==> config.mk <==
export PLATFORM = ihp-sg13g2
export DESIGN_NAME = osc_scan_ctrl
export DESIGN_NICKNAME = d
export VERILOG_FILES = /design/src/rtl/osc_scan_pkg.sv /design/src/rtl/osc_sync2.sv /design/src/rtl/osc_scan_ctrl.sv
export SDC_FILE = /design/constraint.sdc
export NUM_CORES = 1
export LEC_CHECK = 0
export ABC_AREA = 1
export BUFFER_PORTS_ARGS = -buffer_cell sg13g2_buf_2
export CAP_MARGIN = 30
export CORE_MARGIN = 20
export CORE_UTILIZATION = 45
export DETAILED_ROUTE_END_ITERATION = 10
export GPL_ROUTABILITY_DRIVEN = 0
export GPL_TIMING_DRIVEN = 0
export PLACE_DENSITY = 0.79
export SLEW_MARGIN = 30
export SYNTH_ARGS = -nofsm -noshare
export SYNTH_HDL_FRONTEND = slang
export SYNTH_SLANG_ARGS = --single-unit
==> constraint.sdc <==
create_clock -name clk -period 3.61 [get_ports clk]
set_clock_uncertainty 0.05 [all_clocks]
set_input_delay 0.5415 -clock clk [delete_from_list [all_inputs] [get_ports clk]]
set_output_delay 0.5415 -clock clk [all_outputs]
set_load 0.02 [all_outputs]
==> src/rtl/osc_scan_pkg.sv <==
// Shared types and parameter defaults for the oscillation scan controller.
// Imported by the top module so state encoding and defaults live in one place.
package osc_scan_pkg;

  localparam int VEC_W_DEF      = 8;
  localparam int SETTLE_CYC_DEF = 4;
  localparam int WINDOW_CYC_DEF = 16;
  localparam int THRESH_DEF     = 2;

  typedef enum logic [2:0] {
    ST_IDLE,
    ST_SETTLE,
    ST_SAMPLE,
    ST_EVAL,
    ST_DONE
  } scan_state_t;

  // Bits needed to hold values 0..max_val, never less than one bit.
  function automatic int cnt_width(input int max_val);
    return (max_val < 2) ? 1 : $clog2(max_val + 1);
  endfunction

endpackage

==> src/rtl/osc_sync2.sv <==
// Two-flop synchronizer bringing an asynchronous netlist node into the clk domain.
module osc_sync2 (
  input  logic clk,
  input  logic rst_n,
  input  logic d,
  output logic q
);

  logic meta;

  always_ff @(posedge clk or negedge rst_n) begin
    if (!rst_n) begin
      meta <= 1'b0;
      q    <= 1'b0;
    end else begin
      meta <= d;
      q    <= meta;
    end
  end

endmodule

==> src/rtl/osc_scan_ctrl.sv <==
// Steps a stimulus vector across [vec_lo, vec_hi], watches the feedback node for
// oscillation after each vector settles, and records which vectors made it ring.
module osc_scan_ctrl
  import osc_scan_pkg::*;
#(
  parameter int VEC_W      = VEC_W_DEF,
  parameter int SETTLE_CYC = SETTLE_CYC_DEF,
  parameter int WINDOW_CYC = WINDOW_CYC_DEF,
  parameter int THRESH     = THRESH_DEF
) (
  input  logic             clk,
  input  logic             rst_n,
  input  logic             start,
  input  logic             abort,
  input  logic [VEC_W-1:0] vec_lo,
  input  logic [VEC_W-1:0] vec_hi,
  input  logic             probe_in,
  input  logic             osc_flag_in,
  output logic [VEC_W-1:0] vec_out,
  output logic             busy,
  output logic             done,
  output logic             err_range,
  output logic             hit,
  output logic [VEC_W-1:0] first_hit_vec,
  output logic [VEC_W:0]   hit_count
);

  localparam int PH_MAX = (SETTLE_CYC > WINDOW_CYC) ? SETTLE_CYC : WINDOW_CYC;
  localparam int PH_W   = cnt_width(PH_MAX);
  localparam int TOG_W  = cnt_width(THRESH);

  localparam logic [PH_W-1:0]  SETTLE_LAST = PH_W'(SETTLE_CYC - 1);
  localparam logic [PH_W-1:0]  WINDOW_LAST = PH_W'(WINDOW_CYC - 1);
  localparam logic [TOG_W-1:0] THRESH_V    = TOG_W'(THRESH);

  scan_state_t      state;
  logic [VEC_W-1:0] hi_q;
  logic [PH_W-1:0]  ph_cnt;
  logic [TOG_W-1:0] tog_cnt;
  logic             seen;
  logic             probe_sync;
  logic             probe_prev;
  logic             flag_sync;
  logic             probe_edge;
  logic             osc_now;

  osc_sync2 u_sync_probe (
    .clk   (clk),
    .rst_n (rst_n),
    .d     (probe_in),
    .q     (probe_sync)
  );

  osc_sync2 u_sync_flag (
    .clk   (clk),
    .rst_n (rst_n),
    .d     (osc_flag_in),
    .q     (flag_sync)
  );

  assign probe_edge = probe_sync ^ probe_prev;
  assign osc_now    = (tog_cnt >= THRESH_V) || seen;

  // Abort overrides everything outside IDLE; partial results are deliberately kept.
  always_ff @(posedge clk or negedge rst_n) begin
    if (!rst_n) begin
      state         <= ST_IDLE;
      hi_q          <= '0;
      ph_cnt        <= '0;
      tog_cnt       <= '0;
      seen          <= 1'b0;
      probe_prev    <= 1'b0;
      vec_out       <= '0;
      busy          <= 1'b0;
      done          <= 1'b0;
      err_range     <= 1'b0;
      hit           <= 1'b0;
      first_hit_vec <= '0;
      hit_count     <= '0;
    end else begin
      err_range  <= 1'b0;
      done       <= 1'b0;
      probe_prev <= probe_sync;
      if (abort && (state != ST_IDLE)) begin
        state <= ST_IDLE;
        busy  <= 1'b0;
      end else begin
        unique case (state)
          ST_IDLE: begin
            if (start) begin
              if (vec_lo > vec_hi) begin
                err_range <= 1'b1;
              end else begin
                hi_q          <= vec_hi;
                vec_out       <= vec_lo;
                hit           <= 1'b0;
                first_hit_vec <= '0;
                hit_count     <= '0;
                ph_cnt        <= '0;
                busy          <= 1'b1;
                state         <= ST_SETTLE;
              end
            end
          end
          ST_SETTLE: begin
            if (ph_cnt == SETTLE_LAST) begin
              ph_cnt  <= '0;
              tog_cnt <= '0;
              seen    <= 1'b0;
              state   <= ST_SAMPLE;
            end else begin
              ph_cnt <= ph_cnt + PH_W'(1);
            end
          end
          ST_SAMPLE: begin
            if (probe_edge && (tog_cnt < THRESH_V)) begin
              tog_cnt <= tog_cnt + TOG_W'(1);
            end
            if (flag_sync) begin
              seen <= 1'b1;
            end
            if (ph_cnt == WINDOW_LAST) begin
              ph_cnt <= '0;
              state  <= ST_EVAL;
            end else begin
              ph_cnt <= ph_cnt + PH_W'(1);
            end
          end
          ST_EVAL: begin
            if (osc_now) begin
              if (!hit) begin
                hit           <= 1'b1;
                first_hit_vec <= vec_out;
              end
              hit_count <= hit_count + {{VEC_W{1'b0}}, 1'b1};
            end
            // Stop on the last vector before incrementing so all-ones never wraps.
            if (vec_out == hi_q) begin
              done  <= 1'b1;
              state <= ST_DONE;
            end else begin
              vec_out <= vec_out + {{(VEC_W-1){1'b0}}, 1'b1};
              ph_cnt  <= '0;
              state   <= ST_SETTLE;
            end
          end
          ST_DONE: begin
            busy  <= 1'b0;
            state <= ST_IDLE;
          end
          default: begin
            busy  <= 1'b0;
            state <= ST_IDLE;
          end
        endcase
      end
    end
  end

endmodule
Yosys cells after proc, flatten, opt, wreduce, memory -nomap -nowiden:

Cells that the tools add are included.
W data, S select, Z words.

* add/subtract/negate cells: 4
* $lt $le $gt $ge: 3
* multiplexer cells: 47
* eq/ne operators: 19
* bitwise logic cells: 3
* reduce and logical (&&, ||, !) cells: 18

Operators with widths (count)
* $mux W8: 7
* $pmux W8 S2: 2
* $mux W9: 3
* $mux W5: 5
* $pmux W5 S4: 1
* $mux W3: 6
* $pmux W9 S2: 1
* $reduce_and A4 Y1: 4
* $mux W1: 15
* $reduce_and A5 Y1: 3
* $ne A2 B2 Y1 const B: 7
* $ne A3 B3 Y1 const B: 4
* $pmux W3 S4: 1
* $add A9 B1 Y9 const B: 1
* $add A8 B1 Y8 const B: 1
* $eq A8 B8 Y1: 1
* $gt A8 B8 Y1: 1
* $eq A3 B2 Y1 const B: 2
* $pmux W1 S2: 3
* $reduce_and A6 Y1: 1
* $add A5 B1 Y5 const B: 1
* $eq A5 B2 Y1 const B: 1
* $eq A5 B4 Y1 const B: 1
* $mux W2: 2
* other kinds (16): 20

* logic and storage cells: 111
* register bits: 53
* output and inout bits: 29

Longest topological paths before layout:

Gate-level depths: netlist of the first run.

* depth after elaboration: 5
* depth in mapped cells: 15

Modules after synthesis:

Synthesis of the first run repeated with hierarchy kept, for this count alone.

* cell total of the unflattened synthesis: 353
* area, all modules: 5158.2 um^2

By module, submodules not included
* osc_scan_ctrl: area each 4962.2 um^2, cells an instance 349, times used 1, seq. area each 2400.5 um^2
* osc_sync2: area each 98.0 um^2, cells an instance 2, times used 2, seq. area each 98.0 um^2

Worst setup path before layout of the first run:

No wires, ideal clock.

* path kind: input to register
* start point: in vec_lo[7]
* end point: reg vec_out[4]
* stages: 15
* setup slack: 1.960 ns
* data arrival time: 1.473 ns
* data required time: 3.432 ns
* cell sequence: inv_2 nand2_1 nand2_1 nor2_1 nor2b_2 nand2_1 nand2_1 nand2_2 nand2_2 nand2_2 buf_8 nand2_2 buf_4 nand2_1 o21ai_1

* cells in the longest elaborated chain, start to end: 3

RTL lines
* start: declaration: RTL line osc_scan_ctrl.sv:15 `input logic [VEC_W-1:0] vec_lo,`
* $gt A8 B8 Y1: RTL line osc_scan_ctrl.sv:91 `if (vec_lo > vec_hi) begin`
* $ne A2 B2 Y1 (no source line)
* $reduce_and A5 Y1 (no source line)
* end signal: assignment: RTL line osc_scan_ctrl.sv:95 `vec_out <= vec_lo;`
* end signal: assignment: RTL line osc_scan_ctrl.sv:142 `vec_out <= vec_out + {{(VEC_W-1){1'b0}}, 1'b1};`
* end: declaration: RTL line osc_scan_ctrl.sv:19 `output logic [VEC_W-1:0] vec_out,`

Every way passes these cells.
A chain may end at the register's enable or synchronous reset.

Final worst setup path of the first run:

* start point: in vec_lo[7]
* end point: reg vec_out[5]

Same word-level chain as after synthesis.

==> results.ini, run 1 <==
[sta]
setup_tns_ns = 0
max_freq_mhz = 476.5
setup_violations = 0
fin_ws_ns = 1.511
fin_crit_sh_pct = 58.13
rsz0062_at_grt = no
max_slew_margin_pct = 85.00
period_needed_ns = 2.099
max_slew.worst_pin.slew_ns = 0.3761
hold_violations = 0
drv_fanout = 0
slew_viol_final = 0

[cts]
cts_tree = done
clkSlewWorstSetupHoldPaths_ns = 0.05
postCtsSetupBuffers = 0
ctsResizeCount = 0
cts_made_buffers = 9
worstSkewPairLatency_ns = 0.23
cts_max_path_buffers = 2
hold_buffers = 0
htreeDepth = 3
cts_sinks = 53
clock-root-buffer = buf_4

[floorplanning]
die_area_mm2 = 0.02162
fp-row-count = 27
nWellTaps = 0
io_pins = 51
core_mm2 = 0.01088
die_y_um = 147.0
die_x_um = 147.0
initial_core_util_pct = 47.40

[job]
cap_violations = 0

[setup_path]
critPathLaunchType = primary input
path_class = primary input to flop
endpoint_kind = flop
cp.arrival_ns = 2.14
required_ns = 3.66
cp-startpoint = vec_lo[7]
timing.rr.start = state[0]$_DFFE_PN0P_
crit_fanout = 8

[drt]
wl_mm = 9.672
final_antenna_net_count = 0
drt_iter0_drc = 141
wl_metal2_mm = 5.125
avgViaCountPerCell = 5.762
metal4_length_um = 180
metal3_length_mm = 4.366
remaining_drc_errors = 0
routed-via-count = 2518
dr.pass1.iters = 4
wire_per_inst_um = 22.13

[logic_synthesis]
synth_cell_types = 29
synth_top_area_share_pct = 50.37
syn_area_mm2 = 0.005155
syn-mean-instance-area_um2 = 14.52
syn_nets = 377
yosys-top-cells-area = dfrbpq_1, nand2_1, o21ai_1
ys_warn_count = 1
yosysMostFrequentCell = nand2_1
synthFlopType = dfrbpq_1
synth_cells = 355
synthTopCellsByCount = nand2_1, dfrbpq_1, inv_1, o21ai_1, nor2_1
ys_ff_latch = 53
yosysTopAreaCell = dfrbpq_1
ys_seq_area_share_pct = 50.37

[cells_and_area]
antenna_cells = 0
drive_above_1_share_pct = 16.02
final_nets = 458
area_growth_pct = 14.47
finalInstanceArea_mm2 = 0.005900

[place]
dpl.hpwl_mm = 7.740
numPortBuffers = 50
place_ws_ns = 1.312
place_area_mm2 = 0.005753

[global_route]
antenna_found_initial = 0
grt_pass1_wl_mm = 15.38
grt_max_degree = 9
track_usage_pct = 6.263
overflow = 0
grt_pass1_vias = 2504

[pwr]
powerDensity_mw_per_mm2 = 310.4
p_leak_nw = 340.7
ir_drop_uv = 4009

[min_path]
hp-class = flop to flop
hp-start = u_sync_flag.meta$_DFF_PN0_

[run_status]
status = completed

==> kinds of logic (layout without fill, tap and decap cells) <==
group / Yosys count / in the layout / share of synthesized area, %
AO/OA/AOI/OAI: 60 / 60 / 10.87
XOR/XNOR: 17 / 17 / 4.787
buffers and inverters: 52 / 134 / 6.371
flip-flops: 53 / 53 / 50.37
multiplexers: 1 / 1 / 0.3520
AND/OR/NAND/NOR: 172 / 172 / 27.24
==> through the flow <==
| stage | utilization, % | hold WS, ns | total power, mW | std cells |
|---|---|---|---|---|
| global placement | 51.57 | 0.1356 | 1.591 | 405 |
| global route | 54.25 | 0.1583 | 1.929 | 437 |
| finish | 54.25 | 0.1477 | 1.831 | 437 |
| detailed placement | 52.90 | 0.1363 | 1.625 | 425 |
| floorplan | - | 0.1336 | 1.433 | 355 |
| CTS | 54.25 | 0.1535 | 1.840 | 437 |
==> cells in the final DEF, fill, tap and decap left out, types with 9 or more instances in the layout <==
cell,instances
buf_4,10
a21oi_1,13
nand2_1,87
nor2b_1,11
nand3_1,13
xor2_1,12
buf_2,51
nor2_1,25
o21ai_1,41
buf_1,26
nand4_1,9
inv_1,44
dfrbpq_1,53
==> flip-flops by register name, summed over array words and instances (netlist names) <==
register           count
u_sync_probe.meta      1
done                   1
first_hit_vec          8
hit_count              9
tog_cnt                2
busy                   1
u_sync_flag.meta       1
u_sync_flag.q          1
hit                    1
state                  3
ph_cnt                 5
hi_q                   8
seen                   1
err_range              1
probe_prev             1
u_sync_probe.q         1
vec_out                8
==> worst paths after layout <==
kind	endpoint	slack (ns)	cells past startpoint
setup / recovery	vec_out[5]$_DFFE_PN0P_	1.51	18
hold / removal	u_sync_flag.q$_DFF_PN0_	0.15	0
setup reg to reg	vec_out[5]$_DFFE_PN0P_	1.90	11
hold reg to reg	u_sync_flag.q$_DFF_PN0_	0.15	0
max in group asynchronous	tog_cnt[1]$_DFFE_PN0P_	2.20	5
min in group asynchronous	ph_cnt[4]$_DFFE_PN0P_	0.55	2
==> cell type report <==
| cell class | instances | area (um^2) |
|---|---|---|
| buffer | 9 | 90.72 |
| clock buffer | 9 | 130.6 |
| clock inverter | 3 | 16.33 |
| fill | 612 | 4975 |
| inverter | 43 | 237.7 |
| multi-input combinational | 250 | 2230 |
| sequential | 53 | 2596 |
| timing repair buffer | 70 | 598.8 |
==> critical path, cell delays in order <==
cell and delay (ns):
buf_2 0.07, inv_2 0.03, nand2_1 0.05, nand2_1 0.06, nor2_1 0.09, nor2b_2 0.14
nand2_1 0.06, nand2_1 0.04, nand2_2 0.08, nand2_2 0.11, nand2_2 0.08, buf_8 0.09
buf_1 0.13, nand2_2 0.11, buf_4 0.14, buf_1 0.17, nand2_1 0.10, o21ai_1 0.06
==> where the power goes <==
part	internal (mW)	switching (mW)	total (mW)
registers	0.998	0.0863	1.08
logic	0.211	0.319	0.530
clock network	0.0945	0.122	0.217
total	1.30	0.527	1.83
==> routing by layer <==
layer	part of all wire (%)	vias to the layer above	GRT usage (%)
Metal1	-	1354	-
Metal2	53	1127	15.92
Metal3	45	37	9.857
Metal4	1.9	0	0
Metal5	0	-	0
No activity file was read; power rests on OpenSTA's default activity.
==> run 2: changes to the inputs <==
--- a/config.mk
+++ b/config.mk
@@ -13,7 +13,7 @@
 export DETAILED_ROUTE_END_ITERATION = 10
 export GPL_ROUTABILITY_DRIVEN = 0
 export GPL_TIMING_DRIVEN = 0
-export PLACE_DENSITY = 0.79
+export PLACE_DENSITY = 0.82
 export SLEW_MARGIN = 30
 export SYNTH_ARGS = -nofsm -noshare
 export SYNTH_HDL_FRONTEND = slang
==> constraint.sdc (replaced) <==
create_clock -name clk -period 1.75 [get_ports clk]
set_clock_uncertainty 0.05 [all_clocks]
set_input_delay 0.2625 -clock clk [delete_from_list [all_inputs] [get_ports clk]]
set_output_delay 0.2625 -clock clk [all_outputs]
set_load 0.02 [all_outputs]
==> run 2 against run 1 <==
  * Via count grew 1.8%
  * Final cell count up 1.1%
  * Non-clock buffer count increased by 5
  * Critical endpoint unchanged
  * Sequential share of layout area fell by 0.32 points
  * Worst setup slack worse by 1.4 ns
  * Sequential power rose by 110%
  * Hold slack worse by 0.083 ns
  * First-iteration DRC count fell by 18%
  * Critical path depth is the same
  * Largest power group unchanged
==> results.ini, run 2 (synthesized netlist as in run 1, its figures left out) <==
[cts]
cts_sinks = 53  ; unchanged
cts_max_path_buffers = 2  ; unchanged
clock-root-buffer = buf_4
clkSlewWorstSetupHoldPaths_ns = 0.05  ; about the same
cts_made_buffers = 9  ; unchanged
worstSkewPairLatency_ns = 0.24  ; about the same
cts_tree = done
htreeDepth = 3  ; unchanged

[floorplanning]
fp-row-count = 27  ; unchanged
io_pins = 51  ; unchanged
die_y_um = 147.0  ; unchanged
die_area_mm2 = 0.02162  ; unchanged
core_mm2 = 0.01088  ; unchanged
die_x_um = 147.0  ; unchanged
nWellTaps = 0  ; unchanged
initial_core_util_pct = 47.40  ; unchanged

[pwr]
p_clk_share_pct = 11.7  ; about the same
intPower_mw = 2.706  ; +110%
combPwrFrac_pct = 29.7  ; +0.8 points
seqPwrFrac_pct = 58.6  ; -0.6 points
switching_share_pct = 29.02  ; +0.24 points
ir_drop_uv = 12770  ; +220%
powerDensity_mw_per_mm2 = 641.4  ; +110%
power.switching_mw = 1.107  ; +110%
p_leak_nw = 335.2  ; -1.6%

[cells_and_area]
top_register = hit_count
seqCellArea_mm2 = 0.002596  ; unchanged
final_cell_mix = nand2_1, buf_2, dfrbpq_1, inv_1, o21ai_1
finalInstanceArea_mm2 = 0.005944  ; +0.74%
area_growth_pct = 15.31
fillers = 617  ; +0.82%
drive_above_1_share_pct = 16.74  ; +0.72 points
largest_reg_flops = 9  ; unchanged
final_nets = 463  ; +1.1%
multi_input_area_mm2 = 0.002230  ; unchanged
antenna_cells = 0  ; unchanged
final_common_cell = nand2_1

[place]
numPortBuffers = 50  ; unchanged
place_area_mm2 = 0.005753  ; unchanged
dpl.hpwl_mm = 7.998  ; +3.3%

[run_status]
status = completed

[drt]
wire_per_inst_um = 22.57  ; +2.0%
routed-via-count = 2563  ; +1.8%
avgViaCountPerCell = 5.799  ; +0.64%
wl_mm = 9.975  ; +3.1%
dr.pass1.iters = 4  ; unchanged
drt_iter0_drc = 116  ; -18%
final_antenna_net_count = 0  ; unchanged
remaining_drc_errors = 0  ; unchanged

[sta]
period_needed_ns = 1.616
max_freq_mhz = 618.9
rsz0062_at_grt = no
fin_crit_sh_pct = 92.33
slew_viol_final = 0  ; unchanged
hold_violations = 0  ; unchanged
setup_tns_ns = 0  ; unchanged
setup_violations = 0  ; unchanged
drv_fanout = 0  ; unchanged
max_slew.worst_pin.slew_ns = 0.3537  ; -0.02248 ns
max_slew_margin_pct = 85.90  ; +0.90 points

[setup_path]
crit_buf_inv = 6  ; unchanged
crit_fanout = 8  ; unchanged
cp.arrival_ns = 1.67  ; -0.47 ns
path_class = primary input to flop
critPathLaunchType = primary input
path_cells = buf_2 > inv_2 > nand2_1 > nand2_1 > nor2_1 > nor2b_2 > nand2_1 > nand2_1 > nand2_2 > nand2_2 > nand2_2 > buf_8 > buf_1 > nand2_2 > buf_4 > buf_2 > nand2_1 > o21ai_1
cpMostUsedCell = nand2_1
crit_slowest_cell = nor2b_2
endpoint_kind = flop
crit_family = simple AND/OR/NAND/NOR gates
cpPeakStageDelay_ns = 0.13  ; -0.04 ns
required_ns = 1.80  ; -1.86 ns

[global_route]
overflow = 0  ; unchanged
grt_max_degree = 9  ; unchanged
grt_pass1_vias = 2614  ; +4.4%
track_usage_pct = 6.351  ; +0.088 points
antenna_found_initial = 0  ; unchanged
grt_pass1_wl_mm = 15.70  ; +2.1%

[min_path]
hp-class = primary input to flop

[job]
cap_violations = 0  ; unchanged

-- run 2: cell count changes in the layout (fill, tap and decap cells not counted) --
cell	before	now
buf_2	51	55
buf_1	26	27
-- run 2: layout make-up --
class	count	area share (%)
multi-input combinational	250	37.52
inverter	43	3.999
timing repair buffer	75	10.81
clock inverter	3	0.2747
buffer	9	1.526
clock buffer	9	2.198
sequential	53	43.68
-- run 2: metrics by stage --
stage          setup slack (ns)  util (%)  hold WS [ns]  power [mW]  cells
5_1_grt                 0.02056     54.65       0.03403       4.005    442
3_5_place_dp            -0.3022     52.90        0.1371       3.361    425
6_report                 0.1341     54.65       0.06464       3.812    442
4_1_cts                 0.05028     54.32       0.04922       3.806    438
2_1_floorplan            0.3789         -        0.1336       2.957    355
3_3_place_gp            0.09229     51.57        0.1357       3.278    405
-- run 2: worst reg2reg max path: stages (launching register included) --
cell	delay (ns)
dfrbpq_1	0.24
inv_1	0.09
nor3_2	0.15
buf_2	0.16
nand3b_1	0.11
buf_1	0.11
buf_1	0.14
nand2_1	0.08
buf_1	0.10
buf_2	0.13
nand2_1	0.07
o21ai_1	0.04
-- run 2: path summary, 6_finish.rpt --
| kind | startpoint | end | slack [ns] | cells past startpoint |
|---|---|---|---|---|
| worst max-delay path | vec_lo[7] | vec_out[5]$_DFFE_PN0P_ | 0.13 | 18 |
| worst min-delay path | osc_flag_in | u_sync_flag.meta$_DFF_PN0_ | 0.06 | 1 |
| worst max register to register | state[0]$_DFFE_PN0P_ | hit_count[3]$_DFFE_PN0P_ | 0.14 | 11 |
| worst min register to register | u_sync_flag.meta$_DFF_PN0_ | u_sync_flag.q$_DFF_PN0_ | 0.15 | 0 |
| max in group asynchronous | rst_n | probe_prev$_DFF_PN0_ | 0.80 | 4 |
| min in group asynchronous | rst_n | state[2]$_DFFE_PN0P_ | 0.29 | 2 |
-- run 2: timing repair --
item | 4_1_cts | 5_1_grt
resized for setup | 0 | 4
setup endpoints to repair | 6 | 14
setup buffers | 1 | 4
pin swaps | 0 | 1
hold buffers | 0 | 0
-- run 2: power by group through the flow --
stage | logic (mW) | registers [mW] | clock network, mW
6_report | 1.13 | 2.23 | 0.447
5_1_grt | 1.25 | 2.26 | 0.497
4_1_cts | 1.11 | 2.23 | 0.461
3_5_place_dp | 1.11 | 2.25 | 0
3_3_place_gp | 1.03 | 2.25 | 0
2_1_floorplan | 0.657 | 2.30 | 0
-- run 2: per-layer routing --
| metal | GRT usage (%) | part of all wire [%] | routed length [um] | vias up |
|---|---|---|---|---|
| Metal5 | 0 | 0 | 0 | - |
| Metal2 | 15.79 | 54 | 5401 | 1150 |
| Metal1 | - | - | - | 1367 |
| Metal3 | 10.26 | 43 | 4323 | 46 |
| Metal4 | 0 | 2.5 | 250 | 0 |
